This run uses the IHP SG13G2 PDK with a modified .lib file. The gates' delay, capacitance and power values were changed, so the results differ from those of the original IHP SG13G2. The other PDK files (.lef, .gds, wire RC) are unchanged.

## config.mk

```make
export PLATFORM = ihp-sg13g2
export DESIGN_NAME = fifo_ctrl
export DESIGN_NICKNAME = d
export VERILOG_FILES = /design/src/rtl/fifo_ctrl.sv
export SDC_FILE = /design/constraint.sdc
export NUM_CORES = 1
export LEC_CHECK = 0
export ABC_CLOCK_PERIOD_IN_PS = 3200
export BUFFER_PORTS_ARGS = -buffer_cell sg13g2_buf_2
export CAP_MARGIN = 10
export CORE_AREA = 30 30 93 96
export DETAILED_ROUTE_END_ITERATION = 16
export DIE_AREA = 0 0 123 126
export GPL_ROUTABILITY_DRIVEN = 0
export GPL_TIMING_DRIVEN = 0
export LIB_FILES = /design/modified/sg13g2_stdcell_typ_1p20V_25C.lib
export SLEW_MARGIN = 20
export SYNTH_ARGS = -nofsm -noshare
export SYNTH_HDL_FRONTEND = slang
export SYNTH_SLANG_ARGS = --single-unit
```

## constraint.sdc

```tcl
create_clock -name clk -period 3.2 [get_ports clk]
set_input_delay 0.48 -clock clk [delete_from_list [all_inputs] [get_ports clk]]
set_output_delay 0.48 -clock clk [all_outputs]
set_load 0.005 [all_outputs]
```

## src/rtl/fifo_ctrl.sv

```systemverilog
// FIFO controller for an external single-port-per-direction RAM with registered read data.
// Arbitrates push/pop one-per-cycle (round-robin on conflict) and tracks occupancy and status flags.
module fifo_ctrl #(
  parameter int DATA_W = 10,
  parameter int ADDR_W = 3,
  parameter int AF_THR = 6,
  parameter int AE_THR = 2
) (
  input  logic              clk,
  input  logic              reset_L,
  input  logic              push,
  input  logic [DATA_W-1:0] data_in,
  input  logic              pop,
  output logic              push_ack,
  output logic              pop_ack,
  output logic              ram_we,
  output logic              ram_re,
  output logic [ADDR_W-1:0] ram_addr_w,
  output logic [ADDR_W-1:0] ram_addr_r,
  output logic [DATA_W-1:0] ram_data,
  output logic              rd_valid,
  output logic [ADDR_W:0]   count,
  output logic              full,
  output logic              empty,
  output logic              almost_full,
  output logic              almost_empty,
  output logic              overflow,
  output logic              underflow
);

  typedef enum logic {
    GRANT_PUSH = 1'b0,
    GRANT_POP  = 1'b1
  } grant_e;

  localparam logic [ADDR_W:0] FULL_CNT = (ADDR_W + 1)'(1) << ADDR_W;
  localparam logic [ADDR_W:0] AF_LVL   = AF_THR[ADDR_W:0];
  localparam logic [ADDR_W:0] AE_LVL   = AE_THR[ADDR_W:0];

  logic [ADDR_W-1:0] wr_ptr;
  logic [ADDR_W-1:0] rd_ptr;
  grant_e            last_grant;
  logic              push_ok;
  logic              pop_ok;

  assign full         = (count == FULL_CNT);
  assign empty        = (count == '0);
  assign almost_full  = (count >= AF_LVL);
  assign almost_empty = (count <= AE_LVL);

  // Only one RAM port is driven per cycle; on conflict alternate against the previous winner.
  always_comb begin
    push_ack = 1'b0;
    pop_ack  = 1'b0;
    push_ok  = push && !full;
    pop_ok   = pop && !empty;
    if (reset_L) begin
      if (push_ok && pop_ok) begin
        if (last_grant == GRANT_POP) push_ack = 1'b1;
        else                         pop_ack  = 1'b1;
      end else begin
        push_ack = push_ok;
        pop_ack  = pop_ok;
      end
    end
  end

  assign ram_we     = push_ack;
  assign ram_re     = pop_ack;
  assign ram_addr_w = wr_ptr;
  assign ram_addr_r = rd_ptr;
  assign ram_data   = data_in;

  always_ff @(posedge clk or negedge reset_L) begin
    if (!reset_L) begin
      wr_ptr     <= '0;
      rd_ptr     <= '0;
      count      <= '0;
      rd_valid   <= 1'b0;
      overflow   <= 1'b0;
      underflow  <= 1'b0;
      last_grant <= GRANT_POP;
    end else begin
      rd_valid  <= pop_ack;
      overflow  <= push && full;
      underflow <= pop && empty;
      if (push_ack) begin
        wr_ptr     <= wr_ptr + ADDR_W'(1);
        count      <= count + (ADDR_W + 1)'(1);
        last_grant <= GRANT_PUSH;
      end else if (pop_ack) begin
        rd_ptr     <= rd_ptr + ADDR_W'(1);
        count      <= count - (ADDR_W + 1)'(1);
        last_grant <= GRANT_POP;
      end
    end
  end

endmodule
```

## ihp-sg13g2_excerpts/config.mk

```make
# From ihp-sg13g2/config.mk (excerpt)
# The design's config.mk overrides what is set with ?=.
export DONT_USE_CELLS += \
sg13g2_lgcp_1 \
sg13g2_sighold \
sg13g2_slgcp_1 \
sg13g2_dfrbp_2
export IO_PLACER_V ?= Metal2
export IO_PLACER_H ?= Metal3
export CORE_MARGIN ?= 17.5
export PLACE_DENSITY ?= 0.65
export MIN_ROUTING_LAYER    ?= Metal2
export MAX_ROUTING_LAYER    ?= Metal5
```

## ihp-sg13g2_excerpts/tech.lef

```lef
# From ihp-sg13g2/lef/sg13g2_tech.lef (excerpt)
LAYER Metal2
  TYPE ROUTING ;
  DIRECTION VERTICAL ;
  PITCH 0.48 ;
  WIDTH 0.20 ;
END Metal2
LAYER Metal3
  TYPE ROUTING ;
  DIRECTION HORIZONTAL ;
  PITCH 0.42 ;
  WIDTH 0.20 ;
END Metal3
LAYER Metal4
  TYPE ROUTING ;
  DIRECTION VERTICAL ;
  PITCH 0.48 ;
  WIDTH 0.20 ;
END Metal4
LAYER Metal5
  TYPE ROUTING ;
  DIRECTION HORIZONTAL ;
  PITCH 0.42 ;
  WIDTH 0.20 ;
END Metal5
# From ihp-sg13g2/lef/sg13g2_stdcell.lef (excerpt)
SITE CoreSite
  CLASS CORE ;
  SIZE 0.48 BY 3.78 ;
END CoreSite
```

## ihp-sg13g2_excerpts/setRC.tcl

```tcl
# From ihp-sg13g2/setRC.tcl (excerpt)
# Resistance in kohm and capacitance in pF, per um of wire. Final timing uses extracted values instead.
set_layer_rc -layer Metal2 -resistance 2.53519E-03 -capacitance 1.69121E-04
set_layer_rc -layer Metal3 -resistance 1.54329E-03 -capacitance 1.82832E-04
set_layer_rc -layer Metal4 -resistance 6.31424E-04 -capacitance 1.66454E-04
set_layer_rc -layer Metal5 -resistance 6.84051E-04 -capacitance 8.57431E-05
set_wire_rc -signal -resistance 2.07259E-03 -capacitance 1.73072E-04
set_wire_rc -clock -resistance 2.48603E-03 -capacitance 1.44812E-04
```

## ihp-sg13g2_excerpts/modified/cells.lib

```liberty
/* Modified .lib (not the original IHP SG13G2 values) */
/* An excerpt, not the whole library; the values are the modified ones that the flow read. It holds,
   for a selection of cell families, the type with the most instances after synthesis of the first
   run. It also covers part of the worst setup path after layout of the first run. Some of that
   path's arcs have their delay table, with only the index points near the path's slews and loads.
   Further tables are examples, with their first few index points only. Everything else is left out.
   */
/* /design/modified/sg13g2_stdcell_typ_1p20V_25C.lib (modified) */
library (sg13g2_stdcell_typ_1p20V_25C) {
  delay_model : table_lookup;
  capacitive_load_unit (1,pf);
  leakage_power_unit : "1pW";
  time_unit : "1ns";
  voltage_unit : "1V";
  input_threshold_pct_fall : 50;
  input_threshold_pct_rise : 50;
  nom_voltage : 1.2;
  output_threshold_pct_fall : 50;
  output_threshold_pct_rise : 50;
  slew_lower_threshold_pct_fall : 20;
  slew_lower_threshold_pct_rise : 20;
  slew_upper_threshold_pct_fall : 80;
  slew_upper_threshold_pct_rise : 80;
  power_lut_template (POWER_7x7ds1) {
    variable_1 : input_transition_time;
    variable_2 : total_output_net_capacitance;
  }
  lu_table_template (TIMING_DELAY_7x7ds1) {
    variable_1 : input_net_transition;
    variable_2 : total_output_net_capacitance;
  }
  power_lut_template (passive_POWER_7x1ds1) {
    variable_1 : input_transition_time;
  }
  cell (sg13g2_a221oi_1) {
    area : 14.5152;
    cell_leakage_power : 213.106;
    pin (Y) {
      direction : "output";
      function : "!((A1*A2)+(B1*B2)+C1)";
      timing () {
        related_pin : "A1";
        timing_sense : negative_unate;
        timing_type : combinational;
        cell_rise (TIMING_DELAY_7x7ds1) {
          index_1 ("0.0186, 0.0966, 0.174");
          index_2 ("0.001, 0.0234");
          values ( \
            "0.104654, 0.301203", \
            "0.132434, 0.331044", \
            "0.151715, 0.353538" \
          );
        }
      }
    }
    pin (A1) {
      direction : "input";
      capacitance : 0.00272923;
    }
    pin (A2) {
      direction : "input";
      capacitance : 0.00276227;
    }
    pin (B1) {
      direction : "input";
      capacitance : 0.00269057;
    }
    pin (B2) {
      direction : "input";
      capacitance : 0.00277894;
    }
    pin (C1) {
      direction : "input";
      capacitance : 0.00262743;
    }
  }
  cell (sg13g2_and2_1) {
    area : 9.072;
    cell_leakage_power : 162.38;
    pin (X) {
      direction : "output";
      function : "(A*B)";
      timing () {
        related_pin : "A";
        timing_sense : positive_unate;
        timing_type : combinational;
        cell_rise (TIMING_DELAY_7x7ds1) {
          index_1 ("0.0186, 0.0966, 0.174");
          index_2 ("0.001, 0.0234");
          values ( \
            "0.0948054, 0.193167", \
            "0.140837, 0.24059", \
            "0.171044, 0.271979" \
          );
        }
      }
    }
    pin (A) {
      direction : "input";
      capacitance : 0.00284767;
    }
    pin (B) {
      direction : "input";
      capacitance : 0.00284045;
    }
  }
  cell (sg13g2_buf_1) {
    area : 7.2576;
    cell_leakage_power : 112.523;
    pin (X) {
      direction : "output";
      function : "A";
      timing () {
        related_pin : "A";
        timing_sense : positive_unate;
        timing_type : combinational;
        cell_rise (TIMING_DELAY_7x7ds1) {
          index_1 ("0.0186, 0.0966, 0.174, 0.3294, 0.6408");
          index_2 ("0.001, 0.0234, 0.039, 0.0648");
          values ( \
            "0.0591441, 0.137225, 0.18908, 0.274675", \
            "0.0987394, 0.177581, 0.229521, 0.314981", \
            "0.123508, 0.203227, 0.255068, 0.340672", \
            "0.158161, 0.241218, 0.292961, 0.378178", \
            "0.204747, 0.29632, 0.347619, 0.432728" \
          );
        }
      }
      internal_power () {
        related_pin : "A";
        rise_power (POWER_7x7ds1) {
          index_1 ("0.0186, 0.0966");
          index_2 ("0.001, 0.0234, 0.039");
          values ( \
            "0.00565728, 0.00606318, 0.00605275", \
            "0.00538862, 0.00572132, 0.00579735" \
          );
        }
      }
    }
    pin (A) {
      direction : "input";
      capacitance : 0.00251236;
    }
  }
  cell (sg13g2_buf_2) {
    area : 9.072;
    pin (X) {
      direction : "output";
      function : "A";
      timing () {
        related_pin : "A";
        timing_sense : positive_unate;
        timing_type : combinational;
        cell_rise (TIMING_DELAY_7x7ds1) {
          index_1 ("0.0186, 0.0966");
          index_2 ("0.001, 0.0468, 0.078");
          values ( \
            "0.0667213, 0.15018, 0.202261", \
            "0.111275, 0.19602, 0.248044" \
          );
        }
      }
    }
    pin (A) {
      direction : "input";
      capacitance : 0.00290738;
    }
  }
  cell (sg13g2_dfrbpq_1) {
    area : 48.9888;
    cell_leakage_power : 561.568;
    pin (Q) {
      direction : "output";
      function : "IQ";
      timing () {
        related_pin : "CLK";
        timing_sense : non_unate;
        timing_type : rising_edge;
        cell_rise (TIMING_DELAY_7x7ds1) {
          index_1 ("0.0186, 0.0966");
          index_2 ("0.001, 0.0234, 0.039");
          values ( \
            "0.19539, 0.276945, 0.33109", \
            "0.242354, 0.324627, 0.378918" \
          );
        }
      }
    }
    pin (CLK) {
      direction : "input";
      capacitance : 0.00288047;
      internal_power () {
        rise_power (passive_POWER_7x1ds1) {
          index_1 ("0.0186, 0.0966");
          values ( \
            "0.0124829, 0.0120464" \
          );
        }
      }
    }
    pin (D) {
      direction : "input";
      capacitance : 0.0014764;
    }
    pin (RESET_B) {
      direction : "input";
      capacitance : 0.00529013;
    }
    ff (IQ,IQN) {
      clear : "RESET_B'";
      clocked_on : "CLK";
      next_state : "D";
    }
  }
  cell (sg13g2_inv_1) {
    area : 5.4432;
    cell_leakage_power : 44.7323;
    pin (Y) {
      direction : "output";
      function : "!(A)";
      timing () {
        related_pin : "A";
        timing_sense : negative_unate;
        timing_type : combinational;
        cell_fall (TIMING_DELAY_7x7ds1) {
          index_1 ("0.174, 0.3294");
          index_2 ("0.001, 0.0234");
          values ( \
            "0.0524231, 0.157971", \
            "0.0665268, 0.210954" \
          );
        }
      }
    }
    pin (A) {
      direction : "input";
      capacitance : 0.00324022;
    }
  }
  cell (sg13g2_nand3_1) {
    area : 9.072;
    cell_leakage_power : 106.365;
    pin (Y) {
      direction : "output";
      function : "!(A*B*C)";
      timing () {
        related_pin : "A";
        timing_sense : negative_unate;
        timing_type : combinational;
        cell_rise (TIMING_DELAY_7x7ds1) {
          index_1 ("0.0186, 0.0966");
          index_2 ("0.001, 0.0234");
          values ( \
            "0.0268995, 0.0938566", \
            "0.0517589, 0.138986" \
          );
        }
      }
    }
    pin (A) {
      direction : "input";
      capacitance : 0.00279338;
    }
    pin (B) {
      direction : "input";
      capacitance : 0.00291921;
    }
    pin (C) {
      direction : "input";
      capacitance : 0.00288979;
    }
  }
  cell (sg13g2_nor2_1) {
    area : 7.2576;
    cell_leakage_power : 106.971;
    pin (Y) {
      direction : "output";
      function : "!(A+B)";
    }
    pin (A) {
      direction : "input";
      capacitance : 0.00252376;
    }
    pin (B) {
      direction : "input";
      capacitance : 0.00242282;
    }
  }
  cell (sg13g2_nor4_2) {
    area : 21.7728;
    pin (Y) {
      direction : "output";
      function : "!(A+B+C+D)";
      timing () {
        related_pin : "B";
        timing_sense : negative_unate;
        timing_type : combinational;
        cell_rise (TIMING_DELAY_7x7ds1) {
          index_1 ("0.0186, 0.0966");
          index_2 ("0.001, 0.0468, 0.078");
          values ( \
            "0.178755, 0.640431, 0.950415", \
            "0.221377, 0.685285, 0.995889" \
          );
        }
      }
    }
    pin (A) {
      direction : "input";
      capacitance : 0.00477987;
    }
    pin (B) {
      direction : "input";
      capacitance : 0.00474524;
    }
    pin (C) {
      direction : "input";
      capacitance : 0.00470781;
    }
    pin (D) {
      direction : "input";
      capacitance : 0.0045932;
    }
  }
  cell (sg13g2_o21ai_1) {
    area : 9.072;
    cell_leakage_power : 100.046;
    pin (Y) {
      direction : "output";
      function : "!((A1+A2)*B1)";
      timing () {
        related_pin : "A1";
        timing_sense : negative_unate;
        timing_type : combinational;
        cell_rise (TIMING_DELAY_7x7ds1) {
          index_1 ("0.0186, 0.0966");
          index_2 ("0.001, 0.0234, 0.039");
          values ( \
            "0.078873, 0.26388, 0.390561", \
            "0.112511, 0.302118, 0.429133" \
          );
        }
      }
    }
    pin (A1) {
      direction : "input";
      capacitance : 0.00249495;
    }
    pin (A2) {
      direction : "input";
      capacitance : 0.00247204;
    }
    pin (B1) {
      direction : "input";
      capacitance : 0.00237513;
    }
  }
  cell (sg13g2_or3_2) {
    area : 14.5152;
    cell_leakage_power : 115.862;
    pin (X) {
      direction : "output";
      function : "(A+B+C)";
      timing () {
        related_pin : "A";
        timing_sense : positive_unate;
        timing_type : combinational;
        cell_rise (TIMING_DELAY_7x7ds1) {
          index_1 ("0.0186, 0.0966");
          index_2 ("0.001, 0.0468, 0.078");
          values ( \
            "0.0729793, 0.145163, 0.188212", \
            "0.11588, 0.188757, 0.231681" \
          );
        }
      }
    }
    pin (A) {
      direction : "input";
      capacitance : 0.00274083;
    }
    pin (B) {
      direction : "input";
      capacitance : 0.00267283;
    }
    pin (C) {
      direction : "input";
      capacitance : 0.00254051;
    }
  }
  cell (sg13g2_xnor2_1) {
    area : 14.5152;
    cell_leakage_power : 222.034;
    pin (Y) {
      direction : "output";
      function : "!(A^B)";
      timing () {
        related_pin : "A";
        timing_sense : non_unate;
        timing_type : combinational;
        cell_rise (TIMING_DELAY_7x7ds1) {
          index_1 ("0.0186, 0.0966, 0.174");
          index_2 ("0.001, 0.0234, 0.039");
          values ( \
            "0.0723468, 0.247932, 0.367542", \
            "0.108977, 0.290715, 0.410809", \
            "0.131733, 0.327668, 0.448799" \
          );
        }
      }
      internal_power () {
        related_pin : "B";
        rise_power (POWER_7x7ds1) {
          index_1 ("0.0186, 0.0966, 0.174");
          index_2 ("0.001, 0.0234");
          values ( \
            "0.00922741, 0.00918906", \
            "0.00883627, 0.00901914", \
            "0.00884274, 0.00903531" \
          );
        }
      }
    }
    pin (A) {
      direction : "input";
      capacitance : 0.00550935;
    }
    pin (B) {
      direction : "input";
      capacitance : 0.00498654;
    }
  }
}
```

# results with the modified .lib
# [Word-level counts from Yosys, hierarchy flattened]
# Cells that the tools add are included.
[word_totals] word_cells=35 ff_bits=14 input_bits=14 output_inout_bits=31
[op_classes] magnitude_cmp=2 n_reduce_logical=10 bitwise=1 muxes=10 addsub=4 eq_ne=1
[op_table] cell="$mux W1" count=8
[op_table] cell="$mux W4" count=2
[op_table] cell="$add A3 B1 Y3 const B" count=2
[op_table] cell="$logic_and A1 B1 Y1" count=5
[op_table] cell="$add A4 B1 Y4 const B" count=1
[op_table] cell="$eq A4 B4 Y1 const B" count=1
[op_table] cell="$ge A4 B3 Y1 const B" count=1
[op_table] cell="$le A4 B2 Y1 const B" count=1
[op_table] cell="$logic_not A4 Y1" count=1
[op_table] cell="$sub A4 B1 Y4 const B" count=1
[op_table] cell="$logic_not A1 Y1" count=2
[op_table] cell="$reduce_and A2 Y1" count=1
[op_table] cell="$reduce_bool A2 Y1" count=1
[op_table] cell="$not A1 Y1" count=1

# [Depth between registers and ports, before layout]
# Gate-level depths: netlist of the first run.
[logic_depth] ltp_word=8 depth_mapped=6 depth_no_buf=5

# [Least setup slack after synthesis of the first run]
# OpenSTA, ideal clock, no wires.
[synth_path] path_type="input to output" start="in push" end="out ram_re" required_time_ps=2720 n_path_buf=1 path_slack_ps=1510 cell_stages=4 arrival_time_ps=1210 path_cell_list="nor2b_1 and2_1 nor4_2 buf_1"
[synth_between] elab_chain_len=4
[synth_rtl] item="start: declaration" line="11" text="input logic push,"
[synth_rtl] item="$logic_and A1 B1 Y1" line="55" text="push_ok = push && !full;"
[synth_rtl] item="$logic_and A1 B1 Y1" line="58" text="if (push_ok && pop_ok) begin"
[synth_rtl] item="$mux W1" line="58"
[synth_rtl] item="$mux W1" line="57" text="if (reset_L) begin"
[synth_rtl] item="end: declaration" line="17" text="output logic ram_re,"
# No other way between the ends.

# [Worst setup path in the final report of the first run]
[layout_path] start="in reset_L" end="out ram_re"
[layout_between] elab_chain_len=1
[layout_rtl] item="start: declaration" line="10" text="input logic reset_L,"
[layout_rtl] item="$mux W1" line="57"
# No other way between the ends.

# [The excerpt's cells in the synthesized netlist of the first run]
[synth_cell_usage] cell="dfrbpq_1" count=14 total_area_um2=685.8
[synth_cell_usage] cell="buf_1" count=12 total_area_um2=87.1
[synth_cell_usage] cell="xnor2_1" count=7 total_area_um2=101.6
[synth_cell_usage] cell="nor2_1" count=6 total_area_um2=43.5
[synth_cell_usage] cell="nand3_1" count=4 total_area_um2=36.3
[synth_cell_usage] cell="inv_1" count=4 total_area_um2=21.8
[synth_cell_usage] cell="and2_1" count=3 total_area_um2=27.2
[synth_cell_usage] cell="a221oi_1" count=2 total_area_um2=29.0
[synth_cell_usage] cell="nor4_2" count=1 total_area_um2=21.8
[synth_cell_usage] cell="or3_2" count=1 total_area_um2=14.5
[synth_cell_usage] cell="buf_2" count=1 total_area_um2=9.1
[synth_cell_usage] cell="o21ai_1" count=1 total_area_um2=9.1
[synth_cell_usage] cell="other types (9)" count=19 total_area_um2=188.7
[synth_cell_usage] cell="all cells" count=75 total_area_um2=1275.5

# [Slew, load and delay along the final worst setup path of the first run]
# Loads are pin plus wire capacitance. Wire resistance can move a delay away from a plain table lookup.
[layout_path_start] path_type="input to output" port_arrival_ns=0.4800
[layout_arcs] cell="buf_2" pins="A to X" edges="rise to rise" input_wire_delay_ns=0.0001 input_slew_ns=0.0001 output_load_pF=0.0146 cell_delay_ns=0.0808 t_out_ns=0.5609
[layout_arcs] cell="buf_1" pins="A to X" edges="rise to rise" input_wire_delay_ns=0.0002 input_slew_ns=0.0470 output_load_pF=0.0509 cell_delay_ns=0.2428 t_out_ns=0.8038
[layout_arcs] cell="inv_1" pins="A to Y" edges="rise to fall" input_wire_delay_ns=0.0012 input_slew_ns=0.2522 output_load_pF=0.0128 cell_delay_ns=0.1251 t_out_ns=0.9302
[layout_arcs] cell="nor4_2" pins="B to Y" edges="fall to rise" input_wire_delay_ns=0.0001 input_slew_ns=0.0938 output_load_pF=0.0279 cell_delay_ns=0.4922 t_out_ns=1.4224
[layout_arcs] cell="buf_1" pins="A to X" edges="rise to rise" input_wire_delay_ns=0.0001 input_slew_ns=0.4819 output_load_pF=0.0040 cell_delay_ns=0.1927 t_out_ns=1.6152
[layout_arcs] cell="buf_2" pins="A to X" edges="rise to rise" input_wire_delay_ns=0.0000 input_slew_ns=0.0505 output_load_pF=0.0092 cell_delay_ns=0.0998 t_out_ns=1.7150
[layout_capture] arrival_time_ns=1.7152 required_time_ns=2.7200 path_slack_ns=1.0048

# results with the modified .lib
==> results of run 1 <==
-- worst max path at each step --
stage                         to  slack (ps)
after floorplan           ram_re        1510
after global placement    ram_re        1090
after detailed placement  ram_re         970
after CTS                 ram_re         980
after global routing      ram_re         850
final                     ram_re        1000
-- layer usage --
| metal | vias up | wire length [um] | track usage [%] |
|---|---|---|---|
| Metal3 | 2 | 1780 | 5.47 |
| Metal2 | 282 | 1590 | 6.24 |
| Metal1 | 333 | - | - |
| Metal4 | 0 | 3 | 0 |
| Metal5 | - | 0 | 0 |
-- logic make-up (layout without fill, tap and decap cells) --
| kind of cell | after synthesis | count (layout) |
|---|---|---|
| simple gates | 27 | 27 |
| xor+xnor | 10 | 10 |
| flops | 14 | 14 |
| compound gates | 7 | 7 |
| buf+inv | 17 | 58 |
-- layout make-up --
| class | count | share of cell area (%) |
|---|---|---|
| multi-input combinational | 44 | 28.8 |
| inverter | 4 | 1.33 |
| buffer | 13 | 5.86 |
| sequential | 14 | 41.8 |
| clock buffer | 3 | 1.66 |
| timing repair buffer | 38 | 20.6 |
-- state kept, by name, summed over array words and instances (netlist names) --
| register | flops |
|---|---|
| count | 4 |
| ram_addr_r | 3 |
| ram_addr_w | 3 |
| last_grant | 1 |
| overflow | 1 |
| rd_valid | 1 |
| underflow | 1 |
-- cell usage after synthesis, types with 3 or more instances --
library cell / instances
nor2_1: 6
and2_1: 3
nand2_1: 4
xor2_1: 3
nand3_1: 4
buf_1: 12
inv_1: 4
nor3_1: 4
xnor2_1: 7
dfrbpq_1: 14
-- power by group through the flow --
stage | clock network, mW | logic (mW) | registers [mW]
floorplan | 0 | 0.0888 | 0.421
global placement | 0 | 0.187 | 0.429
detailed placement | 0 | 0.199 | 0.428
CTS | 0.0534 | 0.199 | 0.421
global route | 0.0577 | 0.215 | 0.428
finish | 0.0518 | 0.191 | 0.421
-- metrics by stage --
stage	utilization [%]	setup slack [ps]	area, um2	instances	hold slack [ps]
final	40.9	1000	1640	116	398
after global routing	40.9	855	1640	116	432
after CTS	40.9	980	1640	116	410
after detailed placement	40.2	967	1610	113	375
after global placement	39.5	1090	1580	109	351
after floorplan	-	1510	1280	75	348
==> flow_summary.json, run 1 <==
{
  "synth_area_leaders": "dfrbpq_1, xnor2_1, buf_1",
  "die_x_um": 123,
  "initial_core_util_pct": 31.8,
  "tns_ps": 0,
  "synth_nets": 89,
  "cp_top_family": "buffers and inverters",
  "maxSlewViolCount": 0,
  "die_h_um": 126,
  "p_switching_mw": 0.166,
  "io_pins": 45,
  "crit_slowest_cell": "nor4_2",
  "seq_power_share_pct": 63.4,
  "reg2reg_depth": 5,
  "tightestPinTransition_ps": 482,
  "grtUsageTotal_pct": 2.91,
  "setup_violations": 0,
  "crit_chain": "buf_2, buf_1, inv_1, nor4_2, buf_1, buf_2",
  "drv_cap": 0,
  "required_ps": 2720,
  "final_cell_mix": "buf_2, buf_1, dfrbpq_1",
  "power_density_nw_per_um2": 405,
  "multi_input_comb_area_um2": 472,
  "ys_seq_elements": 14,
  "r2r_slack_ps": 1530,
  "nets": 132,
  "syn_area_per_cell_um2": 17.0,
  "synth_comb_area_leader": "simple AND/OR/NAND/NOR gates",
  "viasPerCell": 5.32,
  "postCtsSetupBuffers": 0,
  "dr.pass1.iters": 4,
  "cts_resized": 0,
  "critPathBufInv": 5,
  "clkPwrFrac_pct": 7.8,
  "cp.depth": 6,
  "io_buffers": 34,
  "cts.sinks": 14,
  "layout_commonest_cell": "buf_2",
  "avgRoutedWirePerCell_um": 29.1,
  "die_area_um2": 15500,
  "ctsHoldBuffers": 0,
  "rsz0062_at_grt": "false",
  "period_share_pct": 68.6,
  "clock_tree.root_cell": "buf_2",
  "holdPathEnd": "ram_addr_w[2]$_DFFE_PN0P_",
  "switching_share_pct": 25.0,
  "drv_fanout": 0,
  "cp_max_fo": 8,
  "grt_max_degree": 9,
  "wl_um": 3380,
  "yosysWarningCount": 1,
  "clock_latency_ps": 210,
  "n_antenna_cell": 0,
  "cts_tree": "done",
  "area_growth_pct": 28.6,
  "grt_pass1_vias": 630,
  "grt_overflow": 0,
  "setup.worst_path.class": "input pin to output pin",
  "cts_max_path_buffers": 2,
  "seqCellArea_um2": 686,
  "grt_pass1_wl_um": 4770,
  "crit_start": "reset_L",
  "drc": 0,
  "layout-drive-gt1-share_pct": 34.5,
  "rr_endpoint": "ram_addr_r[2]$_DFFE_PN0P_",
  "fillers": 267,
  "synth_mux_area_share_pct": 0,
  "via_count": 617,
  "syn_area_um2": 1280,
  "p_int_mw": 0.498,
  "fin_crit_ps": 2200,
  "comb_power_share_pct": 28.8,
  "final_hold_viol_count": 0,
  "synth_cell_types": 21,
  "p_leak_nw": 196,
  "slew_headroom_pct": 80.8,
  "hold_path_startpoint": "ram_addr_w[2]$_DFFE_PN0P_",
  "startpoint_type": "input pin",
  "synth-simple-area-share_pct": 19.3,
  "rows": 17,
  "fmax_ghz": 0.456,
  "seq_area_frac_synth_pct": 53.8,
  "synth_xor_area_share_pct": 11.4,
  "clkTransAtPathRegs_ps": 90,
  "cp-end-kind": "output pin",
  "syn_inst": 75,
  "rr_startpoint": "count[0]$_DFFE_PN0P_",
  "final_antenna_net_count": 0,
  "p_total_mw": 0.664,
  "critical_path.max_stage_delay_ps": 490,
  "yosys.area.top_type_share_pct": 53.8,
  "antenna_found_initial": 0,
  "synth-main-ff-cell": "dfrbpq_1",
  "n_tap_cell": 0,
  "status": "completed",
  "holdPathStages": 1,
  "initialDrtViolationCount": 36,
  "yosys.area.top_type": "dfrbpq_1",
  "hold_path_class": "flop to flop",
  "synth_compound_area_share_pct": 6.26,
  "cts_made_buffers": 3,
  "place_hpwl_um": 2950,
  "ir_drop_mv": 0.685,
  "fin_worst_skew_ps": 0.700,
  "cp_data_arrival_time_ps": 1720,
  "core_um2": 4010,
  "htreeDepth": 1
}
No activity file was read; power rests on OpenSTA's default activity.
==> inputs of run 2 (changes only) <==
--- a/config.mk
+++ b/config.mk
@@ -5,7 +5,7 @@
 export SDC_FILE = /design/constraint.sdc
 export NUM_CORES = 1
 export LEC_CHECK = 0
-export ABC_CLOCK_PERIOD_IN_PS = 3200
+export ABC_CLOCK_PERIOD_IN_PS = 1900
 export BUFFER_PORTS_ARGS = -buffer_cell sg13g2_buf_2
 export CAP_MARGIN = 10
 export CORE_AREA = 30 30 93 96
==> constraint.sdc (replaced) <==
create_clock -name clk -period 1.9 [get_ports clk]
set_input_delay 0.285 -clock clk [delete_from_list [all_inputs] [get_ports clk]]
set_output_delay 0.285 -clock clk [all_outputs]
set_load 0.005 [all_outputs]
# results with the modified .lib
==> flow_summary.json, run 2 (same netlist as run 1, synthesis figures left out) <==
{
  "status": "completed",
  "grt_pass1_wl_um": 4800,
  "p_leak_nw": 193,
  "grt_use_metal2_pct": 6.30,
  "via_count": 622,
  "max_flop_register": "count",
  "placed_cells": 113,
  "startpoint_type": "flop",
  "io_pins": 45,
  "clock_latency_ps": 210,
  "fin_crit_ps": 1730,
  "grtUsageTotal_pct": 2.93,
  "ctsHoldBuffers": 0,
  "period_share_pct": 91.2,
  "ir_drop_mv": 2.05,
  "cp_max_fo": 8,
  "clock_tree.root_cell": "buf_2",
  "rr_startpoint": "count[0]$_DFFE_PN0P_",
  "die_h_um": 126,
  "grt_max_degree": 9,
  "die_x_um": 123,
  "core_um2": 4010,
  "seqCellArea_um2": 686,
  "final_cell_mix": "buf_2, buf_1, dfrbpq_1",
  "layout-drive-gt1-share_pct": 33.6,
  "multi_input_comb_area_um2": 472,
  "cp-end-kind": "output pin",
  "crit_start": "count[0]$_DFFE_PN0P_",
  "setup_violations": 0,
  "hold_ws_ps": 282,
  "wl_um": 3380,
  "cts.sinks": 14,
  "n_antenna_cell": 0,
  "final_antenna_net_count": 0,
  "viasPerCell": 5.23,
  "layout_commonest_cell": "buf_2",
  "tns_ps": 0,
  "largest_register_ffs": 4,
  "io_buffers": 34,
  "cts_max_path_buffers": 2,
  "cts_tree": "done",
  "cp_data_arrival_time_ps": 1450,
  "dr.pass1.iters": 4,
  "n_tap_cell": 0,
  "avgRoutedWirePerCell_um": 28.4,
  "final_hold_viol_count": 0,
  "fillers": 267,
  "grt_pass1_vias": 642,
  "fmax_ghz": 0.577,
  "drv_fanout": 0,
  "die_area_um2": 15500,
  "hold_path_class": "input pin to asynchronous set/reset pin",
  "power_density_nw_per_um2": 675,
  "grt_overflow": 0,
  "required_ps": 1620,
  "cts_made_buffers": 3,
  "setup.worst_path.class": "flop to output pin",
  "p_total_mw": 1.12,
  "rsz0062_at_grt": "false",
  "initialDrtViolationCount": 30,
  "slew_headroom_pct": 89.2,
  "nets": 135,
  "area_growth_pct": 30.3,
  "tightestPinTransition_ps": 272,
  "finalNonFillerCells": 119,
  "use_metal4_pct": 0,
  "antenna_found_initial": 0,
  "rows": 17,
  "clkTransAtPathRegs_ps": 90,
  "drv_cap": 0,
  "grt_busiest_layer": "Metal2",
  "htreeDepth": 1,
  "initial_core_util_pct": 31.8,
  "grt_util_metal3_pct": 5.47,
  "maxSlewViolCount": 0,
  "drc": 0,
  "fin_worst_skew_ps": 0.593,
  "place_hpwl_um": 2950
}
==> run 2: worst paths after layout <==
| path | endpoint | slack, ps | depth (start not counted) |
|---|---|---|---|
| setup / recovery | pop_ack | 170 | 5 |
| hold / removal | underflow$_DFF_PN0_ | 280 | 1 |
| setup reg to reg | ram_addr_r[2]$_DFFE_PN0P_ | 220 | 7 |
| hold reg to reg | ram_addr_w[2]$_DFFE_PN0P_ | 400 | 1 |
| max in group asynchronous | ram_addr_w[1]$_DFFE_PN0P_ | 1250 | 2 |
| min in group clk | overflow$_DFF_PN0_ | 330 | 3 |
==> run 2: worst max-delay path, cell delays in order, from the launching register on <==
cell and delay [ps]:
dfrbpq_1 340, or3_2 250, and2_1 130, nor4_2 250
buf_1 170, buf_2 110
==> run 2: layout make-up <==
cell class              instances  area share [%]
multi-input cells              44            28.4
repair buffers                 41            21.6
clock buffers                   3            1.64
flip-flops and latches         14            41.3
inverters                       4            1.31
plain buffers                  13            5.79
==> run 2: power breakdown <==
| part | internal [mW] | switching, mW |
|---|---|---|
| Sequential | 0.628 | 0.0811 |
| Combinational | 0.183 | 0.144 |
| Clock | 0.0314 | 0.0555 |
| Total | 0.842 | 0.280 |
==> run 2: what timing repair did <==
action | in CTS | in global routing
setup endpoints to repair | 2 | 0
gates resized for setup | 0 | 0
setup buffers | 3 | 0
endpoints found under the hold margin | 0 | 0
==> run 2: per-stage QoR <==
step	setup slack [ps]	cell area [um2]	util, %
5_1_grt	67.5	1660	41.4
3_5_place_dp	57.2	1610	40.2
3_3_place_gp	175	1580	39.5
2_1_floorplan	436	1280	-
6_report	167	1660	41.4
4_1_cts	164	1660	41.4
==> run 2: layer usage <==
| metal | wire length [um] | vias to the layer above |
|---|---|---|
| Metal2 | 1590 | 279 |
| Metal5 | 0 | - |
| Metal4 | 6 | 0 |
| Metal3 | 1790 | 5 |
| Metal1 | - | 338 |
==> inputs of run 3 (changes only) <==
--- a/config.mk
+++ b/config.mk
@@ -14,6 +14,7 @@
 export GPL_ROUTABILITY_DRIVEN = 0
 export GPL_TIMING_DRIVEN = 0
 export LIB_FILES = /design/modified/sg13g2_stdcell_typ_1p20V_25C.lib
+export SETUP_SLACK_MARGIN = 0.5
 export SLEW_MARGIN = 20
 export SYNTH_ARGS = -nofsm -noshare
 export SYNTH_HDL_FRONTEND = slang
# results with the modified .lib
==> flow_summary.json, run 3 (same netlist as run 1, synthesis figures left out) <==
{
  "cp_top_family": "simple AND/OR/NAND/NOR gates",
  "fin_worst_skew_ps": 1.75,
  "cts.sinks": 14,
  "period_share_pct": 85.9,
  "core_um2": 4010,
  "power_density_nw_per_um2": 647,
  "crit_chain": "or3_2, and2_1, nor4_2, buf_2, buf_1, buf_2",
  "cts_made_buffers": 3,
  "cp-end-kind": "output pin",
  "tns_ps": 0,
  "maxSlewViolCount": 0,
  "grtUsageTotal_pct": 3.25,
  "p_switching_mw": 0.321,
  "ir_drop_mv": 4.06,
  "die_x_um": 123,
  "clock_latency_ps": 210,
  "io_buffers": 34,
  "initial_core_util_pct": 31.8,
  "rsz0062_at_grt": "true",
  "htreeDepth": 1,
  "n_tap_cell": 0,
  "required_ps": 1620,
  "clock_tree.root_cell": "buf_2",
  "antenna_found_initial": 0,
  "p_leak_nw": 180,
  "final_cell_mix": "buf_2, buf_1, dfrbpq_1",
  "r2r_slack_ps": 290,
  "dr.pass1.iters": 4,
  "comb_power_share_pct": 38.2,
  "fin_crit_ps": 1630,
  "via_count": 675,
  "grt_max_degree": 9,
  "die_h_um": 126,
  "critPathBufInv": 3,
  "viasPerCell": 4.96,
  "n_antenna_cell": 0,
  "clkPwrFrac_pct": 7.5,
  "layout-drive-gt1-share_pct": 44.1,
  "layout_commonest_cell": "buf_2",
  "status": "completed",
  "startpoint_type": "flop",
  "setup_violations": 0,
  "place_hpwl_um": 2900,
  "area_growth_pct": 53.6,
  "grt_overflow": 0,
  "largest_register_ffs": 4,
  "drv_fanout": 0,
  "cts_max_path_buffers": 2,
  "wl_um": 3870,
  "p_int_mw": 0.946,
  "cp_data_arrival_time_ps": 1350,
  "cts_tree": "done",
  "drv_cap": 0,
  "avgRoutedWirePerCell_um": 28.5,
  "crit_slowest_cell": "dfrbpq_2",
  "hold_path_class": "input pin to asynchronous set/reset pin",
  "fmax_ghz": 0.613,
  "critical_path.max_stage_delay_ps": 270,
  "p_total_mw": 1.27,
  "initialDrtViolationCount": 37,
  "fin_util_pct": 48.9,
  "seq_power_share_pct": 54.4,
  "setup.worst_path.class": "flop to output pin",
  "final_antenna_net_count": 0,
  "clkTransAtPathRegs_ps": 90,
  "rows": 17,
  "io_pins": 45,
  "max_flop_register": "count",
  "drc": 0,
  "crit_top_cell": "buf_2",
  "slew_headroom_pct": 87.7,
  "tightestPinTransition_ps": 309,
  "die_area_um2": 15500,
  "switching_share_pct": 25.4,
  "grt_pass1_wl_um": 5280,
  "final_hold_viol_count": 0,
  "cp_max_fo": 4,
  "nets": 151,
  "grt_pass1_vias": 705
}
run 3: changes by cell type in the layout (fill, tap and decap cells not counted), sizes merged:
cell | previous run | this run
buf | 57 | 74
run 3: final cells by class:
type,count,area (um2)
fillers,236,2050
clock buffers,4,34.5
repair buffers,57,617
multi-input cells,44,497
inverters,4,21.8
plain buffers,13,96.2
flip-flops and latches,14,693
run 3: path summary, 6_finish.rpt:
| check | startpoint | cells after the start | endpoint |
|---|---|---|---|
| worst max register to register | count[1]$_DFFE_PN0P_ | 10 | count[2]$_DFFE_PN0P_ |
| min in group clk | push | 3 | overflow$_DFF_PN0_ |
| max in group asynchronous | reset_L | 2 | ram_addr_w[0]$_DFFE_PN0P_ |
| worst max-delay path | count[1]$_DFFE_PN0P_ | 6 | ram_re |
| worst min register to register | ram_addr_r[2]$_DFFE_PN0P_ | 1 | ram_addr_r[2]$_DFFE_PN0P_ |
| worst min-delay path | reset_L | 1 | underflow$_DFF_PN0_ |
run 3: power by group through the flow:
| stage | clock [mW] | combinational, mW | sequential [mW] |
|---|---|---|---|
| 3_3_place_gp | 0 | 0.313 | 0.729 |
| 3_5_place_dp | 0 | 0.330 | 0.728 |
| 2_1_floorplan | 0 | 0.150 | 0.716 |
| 5_1_grt | 0.105 | 0.532 | 0.699 |
| 4_1_cts | 0.0965 | 0.436 | 0.689 |
| 6_report | 0.0945 | 0.484 | 0.689 |
run 3: per-layer routing:
metal / wire length, um / GRT usage, % / vias to the layer above
Metal1: - / - / 373
Metal2: 1780 / 6.87 / 300
Metal3: 2100 / 6.19 / 2
Metal4: 4 / 0 / 0
Metal5: 0 / 0 / -
run 3: timing repair:
item | in CTS | in global routing
gates resized for setup | 12 | 12
hold buffers | 0 | 0
endpoints found under the setup margin | 15 | 18
setup buffers | 15 | 4
pin swaps | 5 | 7
run 3: stage by stage:
stage	hold WS (ps)	std cells	area, um2	setup WS [ps]
final	295	136	1960	269
after global routing	274	136	1960	176
after CTS	282	132	1860	242
after detailed placement	358	113	1620	34.5
after global placement	352	109	1590	178
after floorplan	348	75	1280	462
